==> src/rtl/wb_pkg.sv <==
// wb_pkg: shared definitions for the write-back stage.
//   - WB_SEL_* : result format select codes carried with each result.
//   - wb_entry_t : buffered-result layout {dest, wen_eff, data} for the
//     default configuration (16-bit data, 5-bit register address).
package wb_pkg;

  localparam logic [1:0] WB_SEL_ALU = 2'b00;
  localparam logic [1:0] WB_SEL_LBS = 2'b01;
  localparam logic [1:0] WB_SEL_LBU = 2'b10;
  localparam logic [1:0] WB_SEL_LW  = 2'b11;

  localparam int WB_DATA_W = 16;
  localparam int WB_ADDR_W = 5;

  typedef struct packed {
    logic [WB_ADDR_W-1:0] dest;
    logic                 wen;   // already cleared for r0
    logic [WB_DATA_W-1:0] data;  // already formatted
  } wb_entry_t;

endpackage

==> src/rtl/wb_fifo.sv <==
// wb_fifo: small in-order result buffer for the write-back stage.
// Ports:
//   clk, rst              clock, synchronous active-high reset
//   push, push_*          enqueue one formatted result
//   pop, head_*           dequeue / current oldest entry
//   count                 number of buffered entries
//   ent_vld/ent_wen/ent_dest  per-slot view used by the hazard compare
// Pointers wrap naturally because DEPTH is a power of two.
module wb_fifo
  import wb_pkg::*;
#(
  parameter int DW    = 16,
  parameter int AW    = 5,
  parameter int DEPTH = 2,
  localparam int PW   = $clog2(DEPTH),
  localparam int CW   = $clog2(DEPTH + 1)
) (
  input  logic                      clk,
  input  logic                      rst,
  input  logic                      push,
  input  logic [AW-1:0]             push_dest,
  input  logic                      push_wen,
  input  logic [DW-1:0]             push_data,
  input  logic                      pop,
  output logic [AW-1:0]             head_dest,
  output logic                      head_wen,
  output logic [DW-1:0]             head_data,
  output logic [CW-1:0]             count,
  output logic [DEPTH-1:0]          ent_vld,
  output logic [DEPTH-1:0]          ent_wen,
  output logic [DEPTH-1:0][AW-1:0]  ent_dest
);

  typedef struct packed {
    logic [AW-1:0] dest;
    logic          wen;
    logic [DW-1:0] data;
  } ent_t;

  ent_t             mem [DEPTH];
  logic [PW-1:0]    rd_ptr, wr_ptr;
  logic [DEPTH-1:0] vld_q;

  always_ff @(posedge clk) begin
    if (rst) begin
      rd_ptr <= '0;
      wr_ptr <= '0;
      count  <= '0;
      vld_q  <= '0;
    end else begin
      if (pop) begin
        rd_ptr        <= rd_ptr + 1'b1;
        vld_q[rd_ptr] <= 1'b0;
      end
      // A push never lands on the slot being popped (full blocks push).
      if (push) begin
        mem[wr_ptr]   <= '{dest: push_dest, wen: push_wen, data: push_data};
        wr_ptr        <= wr_ptr + 1'b1;
        vld_q[wr_ptr] <= 1'b1;
      end
      case ({push, pop})
        2'b10:   count <= count + 1'b1;
        2'b01:   count <= count - 1'b1;
        default: ;
      endcase
    end
  end

  assign head_dest = mem[rd_ptr].dest;
  assign head_wen  = mem[rd_ptr].wen;
  assign head_data = mem[rd_ptr].data;

  for (genvar i = 0; i < DEPTH; i++) begin : g_ent
    assign ent_vld[i]  = vld_q[i];
    assign ent_wen[i]  = mem[i].wen;
    assign ent_dest[i] = mem[i].dest;
  end

endmodule

==> src/rtl/wb_stage.sv <==
// wb_stage: pipeline write-back stage, sole driver of the register-file
// write port.
// Ports:
//   clk, rst                    clock, synchronous active-high reset
//   in_valid/in_ready           result handshake from the memory stage
//   in_dest/in_wen/in_sel/in_byte/in_alu/in_mem  result fields
//   stall                       freeze: no write issued this cycle
//   w_data/w_addr/w_ena         registered register-file write port
//   q1_addr/q2_addr, q1_busy/q2_busy  decode read-address hazard query
// Results are formatted on accept. With an empty buffer the accepted input
// issues straight through; otherwise the buffer head issues and the input
// is queued behind it, so order is preserved.
module wb_stage
  import wb_pkg::*;
#(
  parameter int DATA_WIDTH = 16,
  parameter int ADDR_WIDTH = 5,
  parameter int FIFO_DEPTH = 2
) (
  input  logic                  clk,
  input  logic                  rst,
  input  logic                  in_valid,
  output logic                  in_ready,
  input  logic [ADDR_WIDTH-1:0] in_dest,
  input  logic                  in_wen,
  input  logic [1:0]            in_sel,
  input  logic                  in_byte,
  input  logic [DATA_WIDTH-1:0] in_alu,
  input  logic [DATA_WIDTH-1:0] in_mem,
  input  logic                  stall,
  output logic [DATA_WIDTH-1:0] w_data,
  output logic [ADDR_WIDTH-1:0] w_addr,
  output logic                  w_ena,
  input  logic [ADDR_WIDTH-1:0] q1_addr,
  input  logic [ADDR_WIDTH-1:0] q2_addr,
  output logic                  q1_busy,
  output logic                  q2_busy
);

  localparam int CW = $clog2(FIFO_DEPTH + 1);
  localparam logic [CW-1:0] FULL = CW'(FIFO_DEPTH);

  // format
  logic [7:0]            byte_v;
  logic [DATA_WIDTH-1:0] in_fmt;
  logic                  in_wen_eff;

  always_comb begin
    byte_v = in_byte ? in_mem[15:8] : in_mem[7:0];
    case (in_sel)
      WB_SEL_LBS: in_fmt = {{(DATA_WIDTH-8){byte_v[7]}}, byte_v};
      WB_SEL_LBU: in_fmt = {{(DATA_WIDTH-8){1'b0}}, byte_v};
      WB_SEL_LW:  in_fmt = in_mem;
      default:    in_fmt = in_alu;
    endcase
  end

  assign in_wen_eff = in_wen && (in_dest != '0);

  // buffer + issue
  logic [CW-1:0]                      count;
  logic [ADDR_WIDTH-1:0]              head_dest;
  logic                               head_wen;
  logic [DATA_WIDTH-1:0]              head_data;
  logic [FIFO_DEPTH-1:0]              ent_vld, ent_wen;
  logic [FIFO_DEPTH-1:0][ADDR_WIDTH-1:0] ent_dest;
  logic empty, accept, issue, push, pop;
  logic [ADDR_WIDTH-1:0] src_dest;
  logic                  src_wen;
  logic [DATA_WIDTH-1:0] src_data;

  assign in_ready = (count != FULL);
  assign empty    = (count == '0);
  assign accept   = in_valid && in_ready;
  assign issue    = !stall && (!empty || accept);
  assign pop      = issue && !empty;
  assign push     = accept && !(issue && empty);   // bypass skips the buffer

  assign src_dest = empty ? in_dest    : head_dest;
  assign src_wen  = empty ? in_wen_eff : head_wen;
  assign src_data = empty ? in_fmt     : head_data;

  wb_fifo #(.DW(DATA_WIDTH), .AW(ADDR_WIDTH), .DEPTH(FIFO_DEPTH)) u_fifo (
    .clk       (clk),
    .rst       (rst),
    .push      (push),
    .push_dest (in_dest),
    .push_wen  (in_wen_eff),
    .push_data (in_fmt),
    .pop       (pop),
    .head_dest (head_dest),
    .head_wen  (head_wen),
    .head_data (head_data),
    .count     (count),
    .ent_vld   (ent_vld),
    .ent_wen   (ent_wen),
    .ent_dest  (ent_dest)
  );

  // write port
  always_ff @(posedge clk) begin
    if (rst) begin
      w_ena  <= 1'b0;
      w_addr <= '0;
      w_data <= '0;
    end else if (issue) begin
      w_ena  <= src_wen;
      w_addr <= src_dest;
      w_data <= src_data;
    end else begin
      w_ena  <= 1'b0;
    end
  end

  // hazard query: in-flight = buffered entries plus the write on the port
  logic [1:0][ADDR_WIDTH-1:0] q_addr;
  logic [1:0]                 q_busy;

  assign q_addr = {q2_addr, q1_addr};

  for (genvar p = 0; p < 2; p++) begin : g_q
    logic hit;
    always_comb begin
      hit = w_ena && (w_addr == q_addr[p]);
      for (int e = 0; e < FIFO_DEPTH; e++)
        if (ent_vld[e] && ent_wen[e] && (ent_dest[e] == q_addr[p])) hit = 1'b1;
    end
    assign q_busy[p] = hit && (q_addr[p] != '0);
  end

  assign q1_busy = q_busy[0];
  assign q2_busy = q_busy[1];

endmodule

==> config.mk <==
export PLATFORM = asap7
export DESIGN_NAME = wb_stage
export DESIGN_NICKNAME = d
export VERILOG_FILES = /design/src/rtl/wb_pkg.sv /design/src/rtl/wb_fifo.sv /design/src/rtl/wb_stage.sv
export SDC_FILE = /design/constraint.sdc
export NUM_CORES = 1
export LEC_CHECK = 0
export BUFFER_PORTS_ARGS = -buffer_cell BUFx2_ASAP7_75t_R
export CORE_ASPECT_RATIO = 1.5
export CORE_MARGIN = 1
export CORE_UTILIZATION = 57
export CORNER = TC
export DETAILED_ROUTE_END_ITERATION = 8
export HOLD_SLACK_MARGIN = 12.0
export PLACE_DENSITY = 0.89
export SETUP_SLACK_MARGIN = 2.0
export SLEW_MARGIN = 20
export SYNTH_ARGS = -nofsm -noshare
export SYNTH_HDL_FRONTEND = slang
export SYNTH_SLANG_ARGS = --single-unit
==> constraint.sdc <==
# times in ps, capacitances in fF
create_clock -name clk -period 310 [get_ports clk]
set_input_delay 62 -clock clk [delete_from_list [all_inputs] [get_ports clk]]
set_output_delay 62 -clock clk [all_outputs]
set_load 0.5 [all_outputs]
## After elaboration in Yosys (flattened, before gate mapping)

Memory sizes are Yosys's and may differ from the RTL's. A register that Yosys moved wholly into a read port is not among the register bits.
Cells that the tools add are included.

- Register bits after elaboration: 28
- Output and inout bits: 25
- Bits in writable memories: 44
- Memories: 1
- Input bits: 55
- Logic and storage cells: 82

- Equal/unequal tests: 12
- Add/subtract/negate cells: 4
- Bitwise operators: 4
- Muxes and demuxes: 22
- $lt $le $gt $ge: 4
- Reductions and logical operators: 28

Memory list:

| name | depth | width | rd ports | clocked after Yosys merged registers in | wr ports | line | text |
|---|---|---|---|---|---|---|---|
| u_fifo.mem | 2 | 22 | 3 | 1 | 1 | wb_fifo.sv:40 | `ent_t mem [DEPTH];` |

Operators by type and width:

| cell | count |
|---|---|
| $pmux W16 S3 | 1 |
| $eq A5 B5 Y1 | 6 |
| $logic_and A1 B1 Y1 | 18 |
| $mux W16 | 1 |
| $reduce_bool A5 Y1 | 3 |
| $mux W1 | 12 |
| $mux W8 | 1 |
| $eq A2 B2 Y1 const B | 3 |
| $mux W2 | 3 |
| $mux W5 | 1 |
| $eq A2 B1 Y1 const B | 2 |
| $lt A1 B2 Y1 const B | 2 |
| $pmux W2 S2 | 1 |
| $logic_not A1 Y1 | 3 |
| $add A1 B1 Y1 const B | 2 |
| $add A2 B1 Y2 const B | 1 |
| $and A2 B2 Y2 | 1 |
| $demux W1 S1 | 2 |
| $ge A1 B1 Y1 const B | 2 |
| $logic_not A2 Y1 | 1 |
| $ne A2 B2 Y1 const B | 1 |
| $not A2 Y2 | 1 |
| $or A2 B2 Y2 | 1 |
| $reduce_bool A2 Y1 | 1 |
| other kinds (4) | 4 |

## Logic depth before layout (Yosys ltp)

Gate-level depths: netlist (run 1).

- Word-level depth: 10
- Mapped depth: 7
- Depth with buffers taken out: 5

## By module

Synthesis (run 1) repeated with hierarchy kept, for this count alone.

- Cell total of the unflattened synthesis: 526
- Area, all modules: 64.414 um^2

Modules (own cells, without submodules):

| module | cells an instance | area an instance (um^2) | seq. area each (um^2) | instances |
|---|---|---|---|---|
| wb_fifo | 268 | 34.103 | 14.872 | 1 |
| wb_stage | 258 | 30.312 | 6.415 | 1 |

## Worst setup path before layout (run 1)

Ideal clock, no wire load.

- Kind: register -> output
- From: mem u_fifo.mem[1][18] in the netlist's numbering
- To: out q2_busy
- Stages on the path, launching flop included: 6
- Buffers on the path: 0
- Arrival time: 210.0 ps
- Path slack: 38.0 ps
- Required time: 248.0 ps
- Cells stage by stage: DFFHQNx1 > XNOR2x2 > OR4x1 > OR4x1 > NAND2x1 > AO21x1

RTL lines:

| item | line | text |
|---|---|---|
| start: declaration | wb_fifo.sv:40 |  |
| end: declaration | wb_stage.sv:37 | `output logic q2_busy` |

==> results of run 1 <==
==> state kept, by name (all words and copies together), names as in the netlist, named ones only <==
register,cells
u_fifo.mem,44
w_data,16
w_addr,5
u_fifo.count,2
u_fifo.ent_vld,2
u_fifo.rd_ptr,1
u_fifo.wr_ptr,1
w_ena,1
==> repair_timing <==
item	4_1_cts	5_1_grt
cloned	0	0
resized for setup	2	0
setup buffers	7	3
endpoints found under the hold margin	0	0
endpoints found under the setup margin	2	2
pin swaps	6	2
==> final cells by class <==
cell class                      instances  area, um2
Clock buffer                           13       1.75
Multi-Input combinational cell        321       34.5
Timing Repair Buffer                  104       8.15
Clock inverter                          3      0.219
Fill cell                             561       33.4
Inverter                               58       2.61
Tap cell                               92       2.68
Sequential cell                        73       21.3
==> worst max-delay path: cells and delay by family, from the launching register on <==
kind / cells / cell delay (ps)
buf+inv: 1 / 17
simple gates: 3 / 88
xor+xnor: 1 / 40
compound gates: 1 / 20
flops: 1 / 67
==> metal layers <==
metal / part of all wire, % / up-vias
M1: - / 1832
M2: 33 / 2467
M3: 54 / 304
M4: 9.0 / 50
M5: 3.9 / 0
M6: 0 / 0
M7: 0 / -
==> cell usage after synthesis <==
cell type | n | area, um2
MAJx2 | 1 | 0.131
NOR2x1 | 15 | 1.31
BUFx3 | 7 | 0.612
OA33x2 | 1 | 0.146
BUFx12f | 2 | 0.525
OR5x1 | 2 | 0.233
AO21x2 | 1 | 0.102
AO21x1 | 37 | 3.24
INVx1 | 55 | 2.41
AND3x1 | 4 | 0.350
AND2x2 | 6 | 0.525
OR2x2 | 2 | 0.175
OA22x2 | 5 | 0.729
NOR3x2 | 1 | 0.292
AOI21x1 | 6 | 0.700
INVx4 | 1 | 0.0875
OA21x2 | 37 | 3.78
OA222x2 | 3 | 0.525
BUFx4f | 2 | 0.233
XOR2x2 | 6 | 0.962
OR4x1 | 13 | 1.33
INVx2 | 2 | 0.117
AO222x2 | 8 | 1.40
BUFx2 | 14 | 1.02
AND4x1 | 2 | 0.204
OA211x2 | 52 | 6.07
NAND2x1 | 76 | 6.65
OR3x1 | 17 | 1.49
XNOR2x2 | 26 | 4.17
BUFx6f | 5 | 0.729
DFFHQNx1 | 73 | 21.3
==> report_power, final <==
group | internal [mW] | switching (mW)
Combinational | 0.222 | 0.139
Sequential | 0.395 | 0.0584
Clock | 0.110 | 0.0994
Total | 0.727 | 0.296
==> kinds of logic (layout without fill, tap and decap cells) <==
kind of cell	count (synthesis)	count (layout)	share of synthesized area [%]
AOI/OAI and AO/OA	150	150	27.1
DFF	73	73	34.6
adders and majority gates	1	1	0.213
buffers and inverters	88	178	9.32
and+or+nand+nor	138	138	20.4
xor gates and xnor gates	32	32	8.34
==> worst paths after layout <==
kind / from / end / cells after the start
worst min-delay path: in_dest[0] / u_fifo.mem[0][17] / 2
worst min register to register: u_fifo.ent_vld[0] / u_fifo.ent_vld[0] / 2
worst max register to register: u_fifo.count[0] / w_data[7] / 5
worst max-delay path: u_fifo.mem[1][19] / q2_busy / 6
==> cells in the final DEF (no fill, tap or decap), types with 2 or more instances in the layout <==
| cell type | count |
|---|---|
| OA222x2 | 3 |
| NAND2x1 | 76 |
| XOR2x2 | 6 |
| OR3x1 | 17 |
| BUFx6f | 3 |
| AND3x1 | 4 |
| INVx1 | 55 |
| OA22x2 | 5 |
| AND4x1 | 2 |
| OR2x2 | 2 |
| AO21x1 | 37 |
| OA211x2 | 52 |
| INVx2 | 2 |
| OR5x1 | 2 |
| OA21x2 | 37 |
| BUFx4 | 9 |
| AOI21x1 | 6 |
| AO222x2 | 8 |
| DFFHQNx1 | 72 |
| OR4x1 | 13 |
| XNOR2x2 | 26 |
| INVx3 | 3 |
| AND2x2 | 6 |
| NOR2x1 | 15 |
| BUFx2 | 78 |
| BUFx3 | 24 |
==> flow_summary.ini, run 1 <==
[timing]
slew_viol_final = 0
slew_headroom_pct = 55.7
fin_tns_setup_ps = -87.9
fin_worst_skew_ps = 4.91
layout_setup_ws_ps = -46.8
tightest_slew_ps = 142
layout_worst_path_cycle_share_pct = 115
max_freq_mhz = 2800
whs_ps = 24.4
period_minus_slack_ps = 357
hold_viol = 0
rsz0062_at_grt = yes
setup_violations = 2

[floorplanning]
die_h_um = 14.7
die_w_um = 10.5
io_pins = 80
initial_core_util_pct = 58.8
placementRows = 46
core_area_um2 = 105
die_area_um2 = 154

[synth]
ys_seq_area_share_pct = 34.6
synthCells = 482
synth_nets = 537
syn_avg_cell_area_um2 = 0.128
synth_area_um2 = 61.5
yosysWarnings = 1
synth_cell_type_count = 31
ys_ff_latch = 73

[cts]
clock-sinks = 73
postCtsHoldBufs = 0
path_clk_slew_ps = 25
htree_levels = 3
cts_tree = done
cts_inserted_buffers = 9
clockBufferDepth = 2
clk_latency_ps = 64
cts-root-buf = BUFx4

[power]
leakagePower_nw = 58.6
ir_drop_mv = 3.82
power_density_nw_per_um2 = 14400
p_total_mw = 1.02

[routing]
wl_mm = 1.29
wl_m4_um = 116
vias_per_cell = 7.01
route.detailed.drc = 0
drt_iter0_markers = 122
antenna_left = 0
num_vias = 4653
drt-m2-wl_um = 422
wl_per_cell_um = 1.94
drtPass1Iterations = 4
m3_length_um = 699

[layout]
stdcell_area_um2 = 71.2
n_antenna_cell = 0
nets = 622
stdcell_count = 664
drive_gt1_share_pct = 47.7
fin_util_pct = 68.1
syn_to_final_growth_pct = 15.8

[run]
drv_cap = 0

[placed_design]
place_area_um2 = 68.3
placed_cells = 638
globalplace.congestion = 0.569
pre_cts_slack_ps = -1.21
hpwl_um = 937
numPortBuffers = 79

[worst_setup_path]
path_max_fanout = 3
endpoint_kind = primary output
cp_slowest_cell = DFFHQNx1
cp.arrival_ps = 295
slowest_delay_ps = 67
crit_chain = XNOR2x2 > OR4x1 > OR4x1 > NAND2x1 > AO21x1 > BUFx3
r2r_slack_ps = 38
critPathKind = register to primary output
worst-endpoint-required_ps = 248
crit_path_frequent_cell = OR4x1
start_kind = register

[global_route]
grt_max_degree = 45
grt_pass1_wl_mm = 2.04
grt_use_m2_pct = 19.9
grt_busiest_layer = M3
m4_usage_pct = 2.85
overflow = 0
grtUsagem3_pct = 23.5
grt_pass1_vias = 4471
grtUsageTotal_pct = 10.4

[run_status]
status = finished, violations left
violations = negative setup slack

[worst_hold_path]
min_path_type = input port to register
(Power assumes the default switching activity.)
==> inputs of run 2 (changes only) <==
--- a/config.mk
+++ b/config.mk
@@ -5,15 +5,17 @@
 export SDC_FILE = /design/constraint.sdc
 export NUM_CORES = 1
 export LEC_CHECK = 0
+export ABC_AREA = 1
 export BUFFER_PORTS_ARGS = -buffer_cell BUFx2_ASAP7_75t_R
 export CORE_ASPECT_RATIO = 1.5
 export CORE_MARGIN = 1
-export CORE_UTILIZATION = 57
+export CORE_UTILIZATION = 58
 export CORNER = TC
 export DETAILED_ROUTE_END_ITERATION = 8
 export HOLD_SLACK_MARGIN = 12.0
 export PLACE_DENSITY = 0.89
 export SETUP_SLACK_MARGIN = 2.0
+export SKIP_LAST_GASP = 1
 export SLEW_MARGIN = 20
 export SYNTH_ARGS = -nofsm -noshare
 export SYNTH_HDL_FRONTEND = slang
==> flow_summary.ini, run 2 <==
[routing]
wl_mm = 1.32
wl_per_cell_um = 1.79
drtPass1Iterations = 3
m3_length_um = 767
route.detailed.drc = 0
num_vias = 4815
vias_per_cell = 6.50
drt_iter0_markers = 65
drt-m2-wl_um = 416
antenna_left = 0
wl_m4_um = 95

[cts]
postCtsHoldBufs = 0
cts-root-buf = BUFx4
clockBufferDepth = 2
path_clk_slew_ps = 22
clock-sinks = 73
clk_latency_ps = 63
cts_tree = done
cts_inserted_buffers = 9
htree_levels = 3

[timing]
whs_ps = 15.1
setup_violations = 0
layout_worst_path_cycle_share_pct = 99.5
max_freq_mhz = 3240
hold_viol = 0
fin_worst_skew_ps = 3.56
slew_viol_final = 0
slew_headroom_pct = 64.7
layout_setup_ws_ps = 1.46
period_minus_slack_ps = 309
rsz0062_at_grt = yes
tightest_slew_ps = 113

[layout]
drive_gt1_share_pct = 31.6
largest_reg_flops = 44
n_antenna_cell = 0
syn_to_final_growth_pct = 14.4
top_register = u_fifo.mem
stdcell_count = 741
reg_top3 = u_fifo.mem x44, w_data x16, w_addr x5
stdcell_area_um2 = 77.8
layout.cells.most_common_list = BUFx2, INVx1, DFFHQNx1
layout_commonest_cell = BUFx2
nets = 696

[synth]
yosysMostFrequentCell = INVx1
synth_flop_cell = DFFHQNx1
async_flop_share_pct = 0
syn_avg_cell_area_um2 = 0.122
synth_cell_type_count = 29
ys_seq_area_share_pct = 31.3
ys_ff_latch = 73
ys_top_cells_by_area = DFFHQNx1, AOI21x1, NAND2x1
yosysWarnings = 1
synth.largest_area_cell = DFFHQNx1
synth_common_cells = INVx1, DFFHQNx1, NAND2x1
synth_area_um2 = 68.1
synthCells = 557
synth.top_cell.area_share_pct = 31.3
synth_nets = 612

[floorplanning]
placementRows = 48
core_area_um2 = 114
initial_core_util_pct = 59.7
die_w_um = 10.8
die_area_um2 = 166
io_pins = 80
die_h_um = 15.3

[worst_setup_path]
cp_slowest_cell = DFFHQNx1
endpoint_kind = primary output
crit_chain = XOR2x2 > NAND3x1 > NOR2x1 > NOR2x1 > AOI21x1 > BUFx2
start_kind = register
crit_family = flip-flops
worst-endpoint-required_ps = 248
slowest_delay_ps = 67
crit_path_frequent_cell = NOR2x1
path_max_fanout = 4
critPathKind = register to primary output
cp.arrival_ps = 247
cp_num_buf_inv = 1

[power]
p_total_uw = 963
power_density_nw_per_um2 = 12400
ir_drop_mv = 3.46
leakagePower_nw = 60.6

[global_route]
overflow = 0
grt_pass1_vias = 4856
grt_busiest_layer = M3
grtUsageTotal_pct = 10.2
grt_use_m2_pct = 17.3
grt_max_degree = 33
m4_usage_pct = 3.51
grtUsagem3_pct = 25.0
grt_pass1_wl_mm = 2.18

[placed_design]
globalplace.congestion = 0.559
pre_cts_slack_ps = 24.1
placed_cells = 714
numPortBuffers = 79
place_area_um2 = 75.1
hpwl_mm = 1.07

[worst_hold_path]
min_path_type = input port to register

[run_status]
status = finished, final reports clean

[run]
drv_cap = 0
[run 2: final timing paths]
path,to,from,cells past startpoint,slack (ps)
hold reg to reg,u_fifo.ent_vld[1],u_fifo.ent_vld[1],1,54
setup reg to reg,u_fifo.mem[0][11],u_fifo.count[0],6,29
setup / recovery,q2_busy,w_addr[1],6,1
hold / removal,u_fifo.count[0],rst,2,15
[run 2: power breakdown]
group          switching, mW  total (mW)  internal (mW)
registers             0.0432       0.423          0.379
clock network         0.0943       0.185         0.0903
logic                  0.182       0.356          0.174
[run 2: worst register-to-register path: stages, from the launching register on]
cell and delay (ps):
DFFHQNx1 80, NAND2x1 40, AND3x2 50, NAND2x2 15
BUFx6f 32, NAND2x1 30, OA21x2 24
[run 2: through the flow]
step / utilization (%) / TNS, ps
after floorplan: - / 0
after global placement: 65.8 / 0
after detailed placement: 65.8 / 0
after CTS: 68.1 / 0
after global routing: 68.2 / -18.4
final: 68.2 / 0
[run 2: timing repair]
item                       in CTS  in global routing
pin swaps                       2                  0
gates resized for setup         0                  0
setup buffers                  10                  2
setup endpoints to repair       2                  2
[run 2: layout make-up]
class	count	area, um2
flip-flops and latches	73	21.3
clock inverters	1	0.0729
multi-input cells	376	40.6
well taps	96	2.80
inverters	78	3.46
repair buffers	103	8.03
clock buffers	14	1.59
fillers	583	36.2
[run 2: routing by layer]
| layer | vias up | share of wire [%] |
|---|---|---|
| M7 | - | 0 |
| M6 | 0 | 0 |
| M5 | 0 | 3.4 |
| M4 | 44 | 7.2 |
| M3 | 225 | 58 |
| M2 | 2577 | 31 |
| M1 | 1969 | - |
[run 2: cells by family after synthesis]
| logic type | synth area share [%] |
|---|---|
| XOR/XNOR | 7.31 |
| AND/OR/NAND/NOR | 22.1 |
| buffers and inverters | 9.08 |
| AO/OA/AOI/OAI | 30.2 |
| flip-flops | 31.3 |
==> inputs of run 3 (changes only) <==
--- a/config.mk
+++ b/config.mk
@@ -9,11 +9,13 @@
 export BUFFER_PORTS_ARGS = -buffer_cell BUFx2_ASAP7_75t_R
 export CORE_ASPECT_RATIO = 1.5
 export CORE_MARGIN = 1
-export CORE_UTILIZATION = 58
+export CORE_UTILIZATION = 57
 export CORNER = TC
 export DETAILED_ROUTE_END_ITERATION = 8
 export HOLD_SLACK_MARGIN = 12.0
-export PLACE_DENSITY = 0.89
+export MAX_ROUTING_LAYER = M5
+export PLACE_DENSITY = 0.88
+export REMOVE_ABC_BUFFERS = 1
 export SETUP_SLACK_MARGIN = 2.0
 export SKIP_LAST_GASP = 1
 export SLEW_MARGIN = 20
==> flow_summary.ini, run 3 (synthesis gave the netlist of run 2 again) <==
[run_status]
status = finished, final reports clean

[placed_design]
globalplace.congestion = 0.649
pre_cts_slack_ps = 24.8
place_area_um2 = 75.2
numPortBuffers = 79
placed_cells = 716
hpwl_mm = 1.05

[cts]
clk_latency_ps = 63
htree_levels = 3
path_clk_slew_ps = 22
cts_tree = done
clockBufferDepth = 2
cts_inserted_buffers = 9
cts-root-buf = BUFx4
clock-sinks = 73

[timing]
rsz0062_at_grt = yes
layout_setup_ws_ps = 3.66
period_minus_slack_ps = 306
tightest_slew_ps = 115
slew_viol_final = 0
fin_worst_skew_ps = 3.95
slew_headroom_pct = 63.9
fin_tns_setup_ps = 0
layout_worst_path_cycle_share_pct = 98.8
max_freq_mhz = 3260
setup_violations = 0
hold_viol = 0

[run]
drv_cap = 0

[global_route]
grt_pass1_wl_mm = 2.19
overflow = 0
grt_max_degree = 39
grt_pass1_vias = 4736
grtUsageTotal_pct = 13.1

[power]
pwr-share-seq_pct = 43.8
ir_drop_mv = 3.45
p_total_uw = 967
power_frac_clock_pct = 20.1
p_sw_uw = 318
power_frac_comb_pct = 36.1
leakagePower_nw = 60.4
cellInternalPower_uw = 650
power_density_nw_per_um2 = 12500
netSwitchingFraction_pct = 32.8

[layout]
n_antenna_cell = 0
stdcell_count = 739
reg_top3 = u_fifo.mem x44, w_data x16, w_addr x5
nets = 692
layout_commonest_cell = BUFx2
stdcell_area_um2 = 77.6
largest_reg_flops = 44
syn_to_final_growth_pct = 14.1
drive_gt1_share_pct = 31.2
layout.cells.most_common_list = BUFx2, INVx1, DFFHQNx1
n_fill_cell = 597
top_register = u_fifo.mem

[worst_setup_path]
endpoint_kind = primary output
critPathKind = register to primary output
rr_startpoint = u_fifo.count[0]
start_kind = register
crit_chain = XOR2x2 > NAND3x1 > NOR2x1 > NOR2x1 > AOI21x1 > BUFx2
cp.arrival_ps = 244
worstSetupStartpoint = u_fifo.mem[1][17]
path_max_fanout = 3
worst-endpoint-required_ps = 248
cp_slowest_cell = DFFHQNx1
slowest_delay_ps = 65
crit_path_frequent_cell = NOR2x1

[routing]
antenna_left = 0
drt_iter0_markers = 81
wl_mm = 1.32
wl_per_cell_um = 1.78
vias_per_cell = 6.36
route.detailed.drc = 0
num_vias = 4698
drtPass1Iterations = 4

[floorplanning]
core_area_um2 = 117
io_pins = 80
placementRows = 49
die_w_um = 10.9
initial_core_util_pct = 58.1
die_h_um = 15.4
die_area_um2 = 168

[worst_hold_path]
min_path_type = input port to register
hp-start = in_dest[1]
==> run 3: metrics by stage <==
step                      utilization, %  hold WS [ps]
final                               66.3          24.5
after global routing                66.3          20.8
after CTS                           66.1          22.7
after detailed placement            64.2          53.6
after global placement              64.2          53.6
after floorplan                        -          51.7
==> run 3: final timing paths <==
kind / end / slack, ps / cells after the start
max reg2reg: u_fifo.mem[0][9] / 24 / 6
min: u_fifo.mem[0][18] / 25 / 2
max: q2_busy / 4 / 6
min reg2reg: u_fifo.ent_vld[1] / 53 / 1
==> run 3: layer usage <==
layer	global-route usage [%]	routed length [um]	vias to the layer above
M7	-	0	-
M6	-	0	0
M5	2.86	37	0
M4	2.46	92	35
M3	23.8	736	230
M2	19.3	452	2472
M1	-	-	1961
==> run 3: layout make-up <==
class	count	area (um2)	share of cell area, %
multi-input cells	376	40.6	52.3
clock buffers	14	1.68	2.16
flip-flops and latches	73	21.3	27.4
well taps	98	2.86	3.68
clock inverters	1	0.0729	0.0939
inverters	78	3.46	4.45
repair buffers	99	7.70	9.92
==> run 3: worst max-delay path, delay by kind of cell (launching register included) <==
kind                      cells  cell delay [ps]
AOI/OAI and AO/OA             1               10
DFF                           1               65
xor gates and xnor gates      1               36
buffers and inverters         1               20
and+or+nand+nor               3               51
==> run 3: repair_timing <==
| item | in CTS | in global routing |
|---|---|---|
| resized for setup | 0 | 1 |
| hold buffers | 0 | 0 |
| setup endpoints to repair | 2 | 2 |
| setup buffers | 6 | 2 |
| pin swaps | 6 | 7 |
==> run 3: power by group through the flow <==
stage	clock network, mW	logic (mW)	registers, mW
after floorplan	0	0.278	0.433
after global placement	0	0.328	0.436
after detailed placement	0	0.335	0.437
after CTS	0.196	0.345	0.424
after global routing	0.205	0.367	0.427
final	0.195	0.349	0.423
